File: src/rtl/vector_cache_pkg.sv
// Shared vector-cache definitions used by the EVDB slot allocator and its
// find-first-set helper.
//   evdb_slot_state_e  : per-slot life cycle (IDLE -> ALLOC -> FULL -> IDLE)
//   EVDB_SLOT_NUM      : number of 4-beat evict-data-buffer slots
//   EVDB_SLOT_ID_WIDTH : slot index width
//   EVDB_CNT_WIDTH     : width of a counter that can hold 0..EVDB_SLOT_NUM
package vector_cache_pkg;

    localparam int EVDB_SLOT_NUM      = 8;
    localparam int EVDB_SLOT_ID_WIDTH = $clog2(EVDB_SLOT_NUM);
    localparam int EVDB_CNT_WIDTH     = $clog2(EVDB_SLOT_NUM + 1);

    typedef enum logic [1:0] {
        EVDB_IDLE  = 2'd0,
        EVDB_ALLOC = 2'd1,
        EVDB_FULL  = 2'd2
    } evdb_slot_state_e;

endpackage : vector_cache_pkg

File: src/rtl/vec_cache_evdb_slot_pick.sv
// Combinational lowest-index find-first-set over a candidate mask.
// Generic enough to be shared by the rob/mshr allocators.
// Ports:
//   mask : candidate bit per entry
//   vld  : at least one candidate bit is set
//   idx  : index of the lowest set bit (zero when vld is low)
module vec_cache_evdb_slot_pick #(
    parameter int N     = 8,
    parameter int IDX_W = $clog2(N)
) (
    input  logic [N-1:0]     mask,
    output logic             vld,
    output logic [IDX_W-1:0] idx
);

    // Scan from the top so the lowest set bit is the last one written.
    always_comb begin
        vld = 1'b0;
        idx = {IDX_W{1'b0}};
        for (int i = N - 1; i >= 0; i--) begin
            if (mask[i]) begin
                vld = 1'b1;
                idx = IDX_W'(i);
            end else begin
                vld = vld;
                idx = idx;
            end
        end
    end

endmodule : vec_cache_evdb_slot_pick

File: src/rtl/vec_cache_evdb_slot_alloc.sv
// Evict-data-buffer slot allocator. Owns occupancy of the 4-beat EVDB slots,
// offers a pre-selected free slot to the evict issue path, tracks each slot
// through fill and drain, and frees it on the last downstream beat.
// Optional feature macro: VEC_CACHE_EVDB_ALLOC_PEAK_EN (adds peak_cnt).
// Ports:
//   clk, rst_n                     : clock, synchronous active-low reset
//   alloc_vld/alloc_rdy/alloc_slot : free-slot offer and handshake
//   fill_done_vld/fill_done_slot   : last beat of a slot written
//   release_vld/release_slot       : last downstream beat accepted
//   free_cnt                       : number of IDLE slots (registered)
//   err_vld/err_code               : sticky protocol error
//                                    (bit0 bad fill, bit1 bad release)
//   peak_cnt                       : max occupancy since reset (macro only)
module vec_cache_evdb_slot_alloc
    import vector_cache_pkg::*;
#(
    parameter int SLOT_NUM      = EVDB_SLOT_NUM,
    parameter int SLOT_ID_WIDTH = $clog2(SLOT_NUM),
    parameter int CNT_WIDTH     = $clog2(SLOT_NUM + 1)
) (
    input  logic                     clk,
    input  logic                     rst_n,
    output logic                     alloc_vld,
    input  logic                     alloc_rdy,
    output logic [SLOT_ID_WIDTH-1:0] alloc_slot,
    input  logic                     fill_done_vld,
    input  logic [SLOT_ID_WIDTH-1:0] fill_done_slot,
    input  logic                     release_vld,
    input  logic [SLOT_ID_WIDTH-1:0] release_slot,
    output logic [CNT_WIDTH-1:0]     free_cnt,
    output logic                     err_vld,
    output logic [1:0]               err_code
`ifdef VEC_CACHE_EVDB_ALLOC_PEAK_EN
    ,
    output logic [CNT_WIDTH-1:0]     peak_cnt
`endif
);

    evdb_slot_state_e           state_r     [SLOT_NUM];
    evdb_slot_state_e           state_nxt_s [SLOT_NUM];
    logic [SLOT_NUM-1:0]        cand_s;
    logic                       pick_vld_s;
    logic [SLOT_ID_WIDTH-1:0]   pick_idx_s;

    logic                       alloc_vld_r;
    logic [SLOT_ID_WIDTH-1:0]   alloc_slot_r;
    logic [CNT_WIDTH-1:0]       free_cnt_r;
    logic [CNT_WIDTH-1:0]       free_cnt_nxt_s;
    logic [1:0]                 err_code_r;
    logic [1:0]                 err_code_nxt_s;

    logic                       grant_s;
    logic                       fill_ok_s;
    logic                       fill_err_s;
    logic                       rel_same_s;
    logic                       rel_ok_s;
    logic                       rel_err_s;

    // Classify this cycle's grant, fill and release events as legal or not.
    always_comb begin
        grant_s    = alloc_vld_r && alloc_rdy;
        fill_ok_s  = fill_done_vld && (state_r[fill_done_slot] == EVDB_ALLOC);
        fill_err_s = fill_done_vld && !fill_ok_s;
        // A release colliding with a fill on the same slot is dropped and
        // reported; the fill wins.
        rel_same_s = release_vld && fill_done_vld && (release_slot == fill_done_slot);
        rel_ok_s   = release_vld && !rel_same_s && (state_r[release_slot] == EVDB_FULL);
        rel_err_s  = release_vld && !rel_ok_s;
    end

    // Per-slot next state and the candidate mask for the next offer.
    always_comb begin
        for (int i = 0; i < SLOT_NUM; i++) begin
            state_nxt_s[i] = state_r[i];
            case (state_r[i])
                EVDB_IDLE: begin
                    if (grant_s && (alloc_slot_r == SLOT_ID_WIDTH'(i))) begin
                        state_nxt_s[i] = EVDB_ALLOC;
                    end else begin
                        state_nxt_s[i] = EVDB_IDLE;
                    end
                end
                EVDB_ALLOC: begin
                    if (fill_ok_s && (fill_done_slot == SLOT_ID_WIDTH'(i))) begin
                        state_nxt_s[i] = EVDB_FULL;
                    end else begin
                        state_nxt_s[i] = EVDB_ALLOC;
                    end
                end
                EVDB_FULL: begin
                    if (rel_ok_s && (release_slot == SLOT_ID_WIDTH'(i))) begin
                        state_nxt_s[i] = EVDB_IDLE;
                    end else begin
                        state_nxt_s[i] = EVDB_FULL;
                    end
                end
                default: begin
                    state_nxt_s[i] = EVDB_IDLE;
                end
            endcase
            // Candidates are judged on the current state, so a slot released
            // this cycle becomes offerable one edge later at the earliest.
            cand_s[i] = (state_r[i] == EVDB_IDLE)
                     && !(grant_s && (alloc_slot_r == SLOT_ID_WIDTH'(i)))
                     && !(release_vld && (release_slot == SLOT_ID_WIDTH'(i)));
        end
    end

    // Occupancy and sticky error bits for the coming edge.
    always_comb begin
        free_cnt_nxt_s = free_cnt_r
                       - {{(CNT_WIDTH-1){1'b0}}, grant_s}
                       + {{(CNT_WIDTH-1){1'b0}}, rel_ok_s};
        err_code_nxt_s = err_code_r | {rel_err_s, fill_err_s};
    end

    vec_cache_evdb_slot_pick #(
        .N     (SLOT_NUM),
        .IDX_W (SLOT_ID_WIDTH)
    ) u_pick (
        .mask (cand_s),
        .vld  (pick_vld_s),
        .idx  (pick_idx_s)
    );

    // Slot state array.
    always_ff @(posedge clk) begin
        if (!rst_n) begin
            for (int i = 0; i < SLOT_NUM; i++) begin
                state_r[i] <= EVDB_IDLE;
            end
        end else begin
            for (int i = 0; i < SLOT_NUM; i++) begin
                state_r[i] <= state_nxt_s[i];
            end
        end
    end

    // Pre-alloc register: an offer is held until taken, reloaded otherwise.
    always_ff @(posedge clk) begin
        if (!rst_n) begin
            alloc_vld_r  <= 1'b0;
            alloc_slot_r <= {SLOT_ID_WIDTH{1'b0}};
        end else if (grant_s || !alloc_vld_r) begin
            alloc_vld_r  <= pick_vld_s;
            alloc_slot_r <= pick_idx_s;
        end else begin
            alloc_vld_r  <= alloc_vld_r;
            alloc_slot_r <= alloc_slot_r;
        end
    end

    // Free counter and sticky error register.
    always_ff @(posedge clk) begin
        if (!rst_n) begin
            free_cnt_r <= CNT_WIDTH'(SLOT_NUM);
            err_code_r <= 2'b00;
        end else begin
            free_cnt_r <= free_cnt_nxt_s;
            err_code_r <= err_code_nxt_s;
        end
    end

    assign alloc_vld  = alloc_vld_r;
    assign alloc_slot = alloc_slot_r;
    assign free_cnt   = free_cnt_r;
    assign err_code   = err_code_r;
    assign err_vld    = |err_code_r;

`ifdef VEC_CACHE_EVDB_ALLOC_PEAK_EN
    logic [CNT_WIDTH-1:0] peak_r;
    logic [CNT_WIDTH-1:0] occ_nxt_s;

    // Occupancy after this edge, the value the peak tracks.
    always_comb begin
        occ_nxt_s = CNT_WIDTH'(SLOT_NUM) - free_cnt_nxt_s;
    end

    // High-water mark of occupancy since reset.
    always_ff @(posedge clk) begin
        if (!rst_n) begin
            peak_r <= {CNT_WIDTH{1'b0}};
        end else if (occ_nxt_s > peak_r) begin
            peak_r <= occ_nxt_s;
        end else begin
            peak_r <= peak_r;
        end
    end

    assign peak_cnt = peak_r;
`endif

endmodule : vec_cache_evdb_slot_alloc
File: config.mk
export PLATFORM = ihp-sg13g2
export DESIGN_NAME = vec_cache_evdb_slot_alloc
export DESIGN_NICKNAME = d
export VERILOG_FILES = /design/src/rtl/vector_cache_pkg.sv /design/src/rtl/vec_cache_evdb_slot_pick.sv /design/src/rtl/vec_cache_evdb_slot_alloc.sv
export SDC_FILE = /design/constraint.sdc
export NUM_CORES = 1
export LEC_CHECK = 0
export BUFFER_PORTS_ARGS = -buffer_cell sg13g2_buf_2
export CORE_UTILIZATION = 40
export DETAILED_ROUTE_END_ITERATION = 7
export GPL_TIMING_DRIVEN = 0
export PLACE_DENSITY = 0.67
export SLEW_MARGIN = 5
export SYNTH_ARGS = -nofsm -noshare
export SYNTH_HDL_FRONTEND = slang
export SYNTH_SLANG_ARGS = --single-unit
File: constraint.sdc
create_clock -name clk -period 3.5 [get_ports clk]
set_input_delay 0.175 -clock clk [delete_from_list [all_inputs] [get_ports clk]]
set_output_delay 0.175 -clock clk [all_outputs]
set_load 0.01 [all_outputs]
======== Word level (Yosys, flattened, before mapping) ========
Memories as Yosys holds them, arrays and structs flattened.
Index checks and enable logic that the tools add are counted.
W data, S select, Z words.
storage, ports and cells
  bits in registers ....................... 10
  bits in writable memories ............... 16
  input port bits ......................... 11
  output and inout bits ................... 11
  logic and storage cells ................. 203
  memories kept ........................... 1
memories
  memory   words  width  rd ports  clocked after memory_dff  wr ports  line                             text
  state_r  8      2      10        0                         8         vec_cache_evdb_slot_alloc.sv:39  evdb_slot_state_e state_r [SLOT_NUM];
cells by class
  add/subtract/negate cells ............... 2
  eq/ne operators ......................... 40
  muxes and demuxes ....................... 58
  bitwise gates (word level) .............. 9
  reduce and logical (&&, ||, !) cells .... 89
operator list
  kind                  number
  $logic_and A1 B1 Y1   56
  $mux W2               24
  $pmux W2 S3           8
  $eq A3 B3 Y1 const B  12
  $mux W3               8
  $logic_not A1 Y1      20
  $eq A2 B1 Y1 const B  9
  $eq A2 B2 Y1 const B  9
  $eq A3 B2 Y1 const B  6
  $mux W1               18
  $logic_not A2 Y1      8
  $eq A3 B1 Y1 const B  3
  $logic_not A3 Y1      3
  $or A1 B1 Y1          8
  $add A4 B1 Y4         1
  $sub A4 B1 Y4         1
  $eq A3 B3 Y1          1
  $or A2 B2 Y2          1
  $reduce_or A2 Y1      1
  $logic_or A1 B1 Y1    1

======== Logic depth before layout (Yosys ltp) ========
Gate-level depths: netlist of run 1.
  depth in word-level cells ............... 13
  depth in mapped cells ................... 8

======== Cells and area by module ========
From an unflattened synthesis of run 1, not the netlist that was laid out.
second synthesis, totals
  cell total of the unflattened synthesis .. 226
  area, all modules ....................... 3512.6 um2
by module, submodules not included
  module                     times used  cells an instance  area each (um2)  seq. area each (um2)
  vec_cache_evdb_slot_alloc  1           210                3358.3           1273.7
  vec_cache_evdb_slot_pick   1           16                 154.2            0.0

======== Worst setup path before layout of run 1 ========
OpenSTA, ideal clock, no wires.
  path type ............................... reg2reg
  from .................................... memory state_r[0][1] (netlist bit)
  to ...................................... register free_cnt_r[2] (netlist: free_cnt[2])
  library setup time ...................... 0.122 ns
  data arrival time ....................... 0.993 ns
  data required time ...................... 3.378 ns
  path slack .............................. 2.386 ns
  stages on the path, launching flop included .. 7
  path buffers ............................ 0
  period minus slack after synthesis ...... 1.114 ns
  cell sequence ........................... dfrbpq_1 -> nor2b_2 -> mux4_1 -> mux2_2 -> nand2_2 -> mux2_1 -> mux2_1
RTL lines
  item                  line                              text
  from (decl)           vec_cache_evdb_slot_alloc.sv:39
  to (signal assigned)  vec_cache_evdb_slot_alloc.sv:156  free_cnt_r <= CNT_WIDTH'(SLOT_NUM);
  to (signal assigned)  vec_cache_evdb_slot_alloc.sv:159  free_cnt_r <= free_cnt_nxt_s;
  to (decl)             vec_cache_evdb_slot_alloc.sv:47   logic [CNT_WIDTH-1:0] free_cnt_r;

==> results.cfg, run 1 <==
[routing]
totalWireLength_um = 7140
drcViolationCount = 0
drt_iter0_markers = 158
post_drt_wl_per_cell_um = 24.6
via_per_inst = 6.19
vias = 1796
ant_nets = 0
firstDrtPassIters = 4

[power]
ir_drop_v = 0.00150
power_switching_mw = 0.112
seq_power_share_pct = 67.6
internal-power_mw = 0.502
power_density_mw_per_mm2 = 151
switching_share_pct = 18.3
p_clk_share_pct = 19.8
p_comb_share_pct = 12.5
p_leak_nw = 293

[critical_path]
cp_common_cell = mux2_1
crit_type = reg2reg
path_max_fanout = 7
slowest_delay_ns = 0.29
worstSetupEndpointType = flip-flop
cp_data_arrival_time_ns = 1.35
start_kind = flip-flop
worstPathRequired_ns = 3.58
critPathSlowestCell = dfrbpq_1
crit_chain = nor2b_2 > mux4_1 > mux2_2 > nand2_2 > mux2_1 > mux2_1

[die]
design.die.area_mm2 = 0.0168
start_util_pct = 42.0
tapCellCount = 0
die_w_um = 130
die_h_um = 130
fp-row-count = 24
core_area_mm2 = 0.00853
ioPinCount = 22

[clocking]
cts_root_buffer = buf_4
htreeDepth = 2
holdBufCountCts = 0
cts_made_buffers = 5
post-cts-setup-buffers = 0
clkLatencyLatePin_ns = 0.20
clock_path_buffers = 2
cts_tree = done
cts_resized = 0
clkTransAtPathRegs_ns = 0.05
clock_sinks = 26

[sta]
period_needed_ns = 1.27
finClkSkew_ns = 0.00577
drv_slew = 0
fanout_violations = 0
slew_headroom_pct = 88.0
worst_pin_slew_ns = 0.301
rsz0062_at_grt = false
finalSetupViolations = 0
hold_viol = 0
clock.fmax_ghz = 0.790
min_period_over_period_pct = 36.2
tns_ns = 0

[cells_and_area]
drive_above_1_share_pct = 13.8
regArea_mm2 = 0.00127
multi_input_area_mm2 = 0.00205
syn2layout_area_growth_pct = 13.1
antenna-diode-count = 0
fin_area_mm2 = 0.00406
nets = 301
fill_cells = 529

[yosys]
synth_area_per_cell_um2 = 15.3
yosysTopAreaCell = dfrbpq_1
synth_cell_type_count = 36
synthMostInstantiatedCell = o21ai_1
synth-seq-cells = 26
syn_area_mm2 = 0.00359
yosysTopAreaCellShare_pct = 35.5
synth_top_cells_by_count = o21ai_1, dfrbpq_1, nor2_1
syn-instance-count = 234
yosys-top-cells-area = dfrbpq_1, o21ai_1, mux4_1
ys.flop_type = dfrbpq_1
yosysSeqAreaShare_pct = 35.5
synth_warnings = 1

[place]
io_buffers = 17
hpwlAfterDp_um = 5750
post_dp_cell_area_mm2 = 0.00398
gp_congestion = 0.457

[grt]
grt_max_degree = 9
grt_pass1_wl_um = 11600
antenna_found_initial = 0
grt_usage_pct = 5.99
grt_remaining_overflow = 0
first_global_vias = 1802

[job]
cap_violations = 0

[min_path]
hold_path_class = in2reg

[run_status]
status = finished clean
==> cell type report <==
| class | count | area share (%) |
|---|---|---|
| flip-flops and latches | 26 | 31.4 |
| inverters | 13 | 1.74 |
| clock buffers | 5 | 1.79 |
| clock inverters | 2 | 0.268 |
| multi-input cells | 186 | 50.6 |
| repair buffers | 24 | 5.05 |
| plain buffers | 8 | 4.56 |
| tie cells | 26 | 4.65 |
==> layer usage <==
metal	wire length, µm	share of wire (%)	GRT usage [%]	up-vias
Metal1	-	-	-	941
Metal3	3310	46	9.64	53
Metal4	319	4.5	0	0
Metal5	0	0	0	-
Metal2	3510	49	15.0	802
==> cell families after synthesis <==
logic type      Yosys count  share of synthesized area, %
other cells               1                         0.202
xor+xnor                  4                          1.62
flops                    26                          35.5
mux                      10                          7.89
buf+inv                  21                          7.13
simple gates            121                          33.1
compound gates           51                          14.6
==> per-stage QoR <==
step                      instances  total power [mW]  hold WS, ns  utilization (%)  setup WS, ns
after floorplan                 259             0.474        0.240                -          2.39
after global placement          276             0.495        0.284             46.0          2.27
after detailed placement        283             0.498        0.288             46.6          2.11
after CTS                       290             0.621        0.155             47.6          2.26
after global routing            290             0.641        0.154             47.6          2.19
final                           290             0.614        0.159             47.6          2.23
==> cells in the final DEF (no fill, tap or decap) <==
| master | synthesis | routed |
|---|---|---|
| o21ai_1 | 27 | 27 |
| dfrbpq_1 | 26 | 26 |
| tiehi | 1 | 26 |
| nor2_1 | 23 | 23 |
| nand2b_1 | 21 | 21 |
| buf_2 | 1 | 18 |
| inv_1 | 13 | 15 |
| nand2_1 | 11 | 11 |
| a21oi_1 | 11 | 11 |
| nor2b_1 | 10 | 10 |
| buf_1 | 2 | 9 |
| a221oi_1 | 9 | 9 |
| or2_1 | 7 | 7 |
| and2_1 | 7 | 7 |
| nand3b_1 | 7 | 7 |
| nor3_1 | 6 | 6 |
| mux4_1 | 5 | 5 |
| buf_4 | 0 | 5 |
| xnor2_1 | 4 | 4 |
| nand4_1 | 4 | 4 |
| nor2b_2 | 4 | 4 |
| mux2_1 | 4 | 4 |
| or4_1 | 4 | 4 |
| buf_8 | 3 | 3 |
| and3_1 | 3 | 3 |
| nor4_2 | 3 | 3 |
| a21o_1 | 3 | 3 |
| and4_1 | 3 | 3 |
| buf_16 | 2 | 2 |
| and3_2 | 2 | 2 |
| nand3_1 | 2 | 2 |
| and2_2 | 1 | 1 |
| mux2_2 | 1 | 1 |
| or3_1 | 1 | 1 |
| nand2_2 | 1 | 1 |
| nor4_1 | 1 | 1 |
| a22oi_1 | 1 | 1 |
==> critical path, delay by kind of cell (launching register included) <==
family | cells | cell delay, ns
DFF | 1 | 0.29
muxes | 4 | 0.61
and+or+nand+nor | 2 | 0.24
==> sequential cells by signal, summed over array words and instances (netlist names) <==
| register | flops |
|---|---|
| state_r | 16 |
| err_code | 2 |
| free_cnt | 4 |
| alloc_vld | 1 |
| alloc_slot | 3 |
==> power groups by stage <==
| stage | clock, mW | sequential [mW] | combinational [mW] |
|---|---|---|---|
| after floorplan | 0 | 0.421 | 0.0528 |
| after global placement | 0 | 0.421 | 0.0743 |
| after detailed placement | 0 | 0.421 | 0.0766 |
| after CTS | 0.129 | 0.415 | 0.0767 |
| after global routing | 0.141 | 0.416 | 0.0845 |
| final | 0.122 | 0.416 | 0.0769 |
==> path summary, 6_finish.rpt <==
check,startpoint,endpoint,slack [ns],cells after the start
hold / removal,rst_n,free_cnt[3],0.16,2
setup / recovery,state_r[1][1],free_cnt[2],2.23,6
setup reg to reg,state_r[1][1],free_cnt[2],2.23,6
hold reg to reg,err_code[0],err_code[0],0.30,2
No activity file was read; power rests on OpenSTA's default activity.
==> run 2: changes to the inputs <==
Clock period 3.5 ns to 1.3 ns, I/O delays scaled along.
==> run 2 against run 1 <==
Final cell count is the same. Clock-buffer cell count is the same. Routed wire length grew 0.57%. Combinational power grew to 2.7 times the previous value. Sequential power grew to 2.7 times the previous value. Clock power grew to 2.7 times the previous value. Die area is the same. Flip-flop and latch count is the same. Final area grew 0.36%. Critical path depth is the same. Setup slack lost 2.1 ns. Largest power group unchanged. Non-clock buffer count is the same.
==> results.cfg, run 2 (same netlist as run 1, synthesis figures left out) <==
[clocking]
cts_tree = done
holdBufCountCts = 0
cts_resized = 0
clock_path_buffers = 2
clkTransAtPathRegs_ns = 0.05
clock_sinks = 26
cts_made_buffers = 5
cts_root_buffer = buf_4
htreeDepth = 2
clkLatencyLatePin_ns = 0.20
post-cts-setup-buffers = 0

[cells_and_area]
largest_reg_flops = 16
syn2layout_area_growth_pct = 13.5
nets = 301
final_cell_mix = o21ai_1, tiehi, nor2_1
regArea_mm2 = 0.00128
multi_input_area_mm2 = 0.00206
fill_cells = 527
mostFrequentLayoutCell = o21ai_1
fin_area_mm2 = 0.00407
regMostFlops = state_r
drive_above_1_share_pct = 15.5
antenna-diode-count = 0

[sta]
hold_viol = 0
worst_pin_slew_ns = 0.299
slew_headroom_pct = 88.1
finClkSkew_ns = 0.00478
setup_slack_ns = 0.0864
rsz0062_at_grt = false
fanout_violations = 0
finalSetupViolations = 0
period_needed_ns = 1.21
min_period_over_period_pct = 93.4
tns_ns = 0
whs_ns = 0.0472
clock.fmax_ghz = 0.824
drv_slew = 0

[power]
internal-power_mw = 1.35
p_clk_share_pct = 19.9
p_leak_nw = 293
ir_drop_v = 0.00409
seq_power_share_pct = 67.6
p_comb_share_pct = 12.5
power_density_mw_per_mm2 = 407
switching_share_pct = 18.4
power_switching_mw = 0.306

[die]
die_h_um = 130
core_area_mm2 = 0.00853
tapCellCount = 0
ioPinCount = 22
die_w_um = 130
fp-row-count = 24
start_util_pct = 42.0
design.die.area_mm2 = 0.0168

[critical_path]
start_kind = flip-flop
cp_data_arrival_time_ns = 1.30
worstSetupEndpointType = flip-flop
ff2ff_path_depth = 6
path_max_fanout = 7
worstPathRequired_ns = 1.38
crit_type = reg2reg

[routing]
wl_metal2_um = 3660
wl_metal4_um = 189
firstDrtPassIters = 4
totalWireLength_um = 7180
ant_nets = 0
post_drt_wl_per_cell_um = 24.8
drt_iter0_markers = 141
drcViolationCount = 0
wl_metal3_um = 3330
via_per_inst = 6.18
vias = 1793

[grt]
grt.metal4_usage_pct = 0
grt_max_degree = 9
grt_usage_pct = 5.99
grt_remaining_overflow = 0
metal3_usage_pct = 9.64
antenna_found_initial = 0
first_global_vias = 1802
use_metal2_pct = 15.0
grt_busiest_layer = Metal2
grt_pass1_wl_um = 11600

[run_status]
status = finished clean

[place]
gp_congestion = 0.457
hpwlAfterDp_um = 5750
io_buffers = 17
post_dp_cell_area_mm2 = 0.00398
pre_cts_ws_ns = 0.0172

[min_path]
hold_path_class = in2reg
min_path_cells = 2

[job]
cap_violations = 0
[run 2: cell types whose count changed in the layout (fill, tap and decap cells not counted)]
cell	before	now
dfrbpq_2	0	4
nor3_2	0	1
dfrbpq_1	26	22
nor3_1	6	5
[run 2: final timing paths]
check | slack (ns) | to | start
worst max register to register | 0.09 | free_cnt[2] | state_r[6][1]
worst min register to register | 0.30 | err_code[0] | err_code[0]
worst max-delay path | 0.09 | free_cnt[2] | state_r[6][1]
worst min-delay path | 0.05 | free_cnt[3] | rst_n
[run 2: stage by stage]
| step | total power [mW] | std cells | utilization [%] |
|---|---|---|---|
| floorplan | 1.28 | 259 | - |
| global placement | 1.33 | 276 | 46.0 |
| detailed placement | 1.34 | 283 | 46.6 |
| CTS | 1.67 | 290 | 47.6 |
| global route | 1.73 | 290 | 47.7 |
| finish | 1.66 | 290 | 47.7 |
[run 2: layout make-up]
type                       count  share of cell area, %
timing repair buffer          24                   5.03
sequential                    26                   31.4
inverter                      13                   1.74
multi-input combinational    186                   50.6
buffer                         8                   4.54
tie                           26                   4.63
clock buffer                   5                   1.78
clock inverter                 2                  0.267
[run 2: critical path, cell delays in order (launching register included)]
cell and delay, ns:
dfrbpq_1 0.24, nor2b_2 0.13, mux4_1 0.19, mux2_2 0.13, nand2_2 0.09, mux2_1 0.16, mux2_1 0.15
[run 2: layer usage]
| layer | vias to the layer above | share of wire [%] |
|---|---|---|
| Metal2 | 817 | 51 |
| Metal1 | 940 | - |
| Metal3 | 36 | 46 |
| Metal4 | 0 | 2.6 |
| Metal5 | - | 0 |
[run 2: power groups by stage]
stage	Sequential (mW)	Combinational, mW	Clock (mW)
floorplan	1.13	0.142	0
global placement	1.13	0.200	0
detailed placement	1.13	0.206	0
CTS	1.12	0.207	0.347
global route	1.12	0.228	0.379
finish	1.12	0.208	0.330
==> run 3: changes to the inputs <==
Settings changed: PLACE_DENSITY 0.67 to default, PLACE_DENSITY_LB_ADDON from default to 0.08.
==> run 3 against run 2 <==
Clock skew is 0.0028 ns higher. Via count grew 0.11%. Combinational power barely moved. Clock power about the same. Total power barely moved. Largest cell class unchanged. Highest routed layer is now Metal5.
==> results.cfg, run 3 (same netlist as run 1, synthesis figures left out) <==
[sta]
period_needed_ns = 1.22
fanout_violations = 0
slew_headroom_pct = 89.4
rsz0062_at_grt = false
finClkSkew_ns = 0.00762
worst_pin_slew_ns = 0.266
finalSetupViolations = 0
drv_slew = 0
setup_slack_ns = 0.0821
clock.fmax_ghz = 0.821
tns_ns = 0
hold_viol = 0
min_period_over_period_pct = 93.7

[cells_and_area]
drive_above_1_share_pct = 15.9
regArea_mm2 = 0.00128
antenna-diode-count = 0
multi_input_area_mm2 = 0.00206
syn2layout_area_growth_pct = 13.5
fin_area_mm2 = 0.00408
regMostFlops = state_r
largest_reg_flops = 16
final_cell_mix = o21ai_1, tiehi, nor2_1
fill_cells = 535
nets = 301
mostFrequentLayoutCell = o21ai_1

[run_status]
status = finished clean

[die]
tapCellCount = 0
core_area_mm2 = 0.00853
die_w_um = 130
start_util_pct = 42.0
design.die.area_mm2 = 0.0168
fp-row-count = 24
die_h_um = 130
ioPinCount = 22

[routing]
totalWireLength_um = 7190
post_drt_wl_per_cell_um = 24.8
vias = 1795
drcViolationCount = 0
drt_iter0_markers = 99
firstDrtPassIters = 4
via_per_inst = 6.19
ant_nets = 0

[critical_path]
path_max_fanout = 6
worst-path-buf-inv = 0
cp_common_cell = mux2_1
critPathTopFamily = multiplexers
worstSetupEndpointType = flip-flop
worstPathRequired_ns = 1.38
slowest_delay_ns = 0.24
cp_data_arrival_time_ns = 1.30
start_kind = flip-flop
crit_chain = nor2b_1 > mux4_1 > mux2_2 > nand2_2 > mux2_1 > mux2_1
critPathSlowestCell = dfrbpq_1
crit_type = reg2reg

[grt]
first_global_vias = 1819
grt_remaining_overflow = 0
grt_usage_pct = 5.96
antenna_found_initial = 0
grt_pass1_wl_um = 11500
grt_max_degree = 9

[min_path]
hold_path_class = in2reg

[clocking]
cts_tree = done
clkTransAtPathRegs_ns = 0.05
post-cts-setup-buffers = 0
clock_path_buffers = 2
cts_made_buffers = 5
cts_root_buffer = buf_4
htreeDepth = 2
clkLatencyLatePin_ns = 0.20
clock_sinks = 26

[place]
hpwlAfterDp_um = 5720
post_dp_cell_area_mm2 = 0.00398
pre_cts_ws_ns = 0.0123
io_buffers = 17
gp_congestion = 0.455

[job]
cap_violations = 0

[power]
ir_drop_v = 0.00332
p_leak_nw = 293
power_density_mw_per_mm2 = 407
==> run 3: cell count changes in the layout (fill, tap and decap cells not counted) <==
cell / change
dfrbpq_1: -1
dfrbpq_2: +1
==> run 3: cell type report <==
cell class                      instances  area share (%)
Timing Repair Buffer                   24            5.03
Clock buffer                            5            1.78
Tie cell                               26            4.63
Sequential cell                        26            31.5
Inverter                               13            1.74
Buffer                                  8            4.54
Clock inverter                          2           0.267
Multi-Input combinational cell        186            50.5
==> run 3: timing repair <==
action / CTS / global route
hold buffers: 0 / 0
setup endpoints to repair: 0 / 5
resized for setup: 0 / 6
==> run 3: report_power, final <==
group	internal (mW)	switching, mW
clock	0.147	0.182
combinational	0.103	0.105
sequential	1.10	0.0176
total	1.35	0.305
==> run 3: worst paths after layout <==
check	startpoint	to	slack [ns]	cells past startpoint
max	state_r[3][1]	free_cnt[2]	0.08	6
min	rst_n	free_cnt[3]	0.06	2
max reg2reg	state_r[3][1]	free_cnt[2]	0.08	6
min reg2reg	err_code[0]	err_code[0]	0.31	2
==> run 3: stage by stage <==
step / hold slack [ns] / utilization [%] / std cells / total power [mW]
floorplan: 0.130 / - / 259 / 1.28
global placement: 0.269 / 46.0 / 276 / 1.33
detailed placement: 0.268 / 46.6 / 283 / 1.34
CTS: 0.0567 / 47.6 / 290 / 1.67
global route: 0.0671 / 47.7 / 290 / 1.72
finish: 0.0621 / 47.7 / 290 / 1.66
==> run 3: metal layers <==
layer | routed length (µm) | vias to the layer above | global-route usage [%]
Metal1 | - | 939 | -
Metal3 | 3200 | 36 | 9.41
Metal2 | 3800 | 818 | 15.1
Metal5 | 2 | - | 0
Metal4 | 181 | 2 | 0
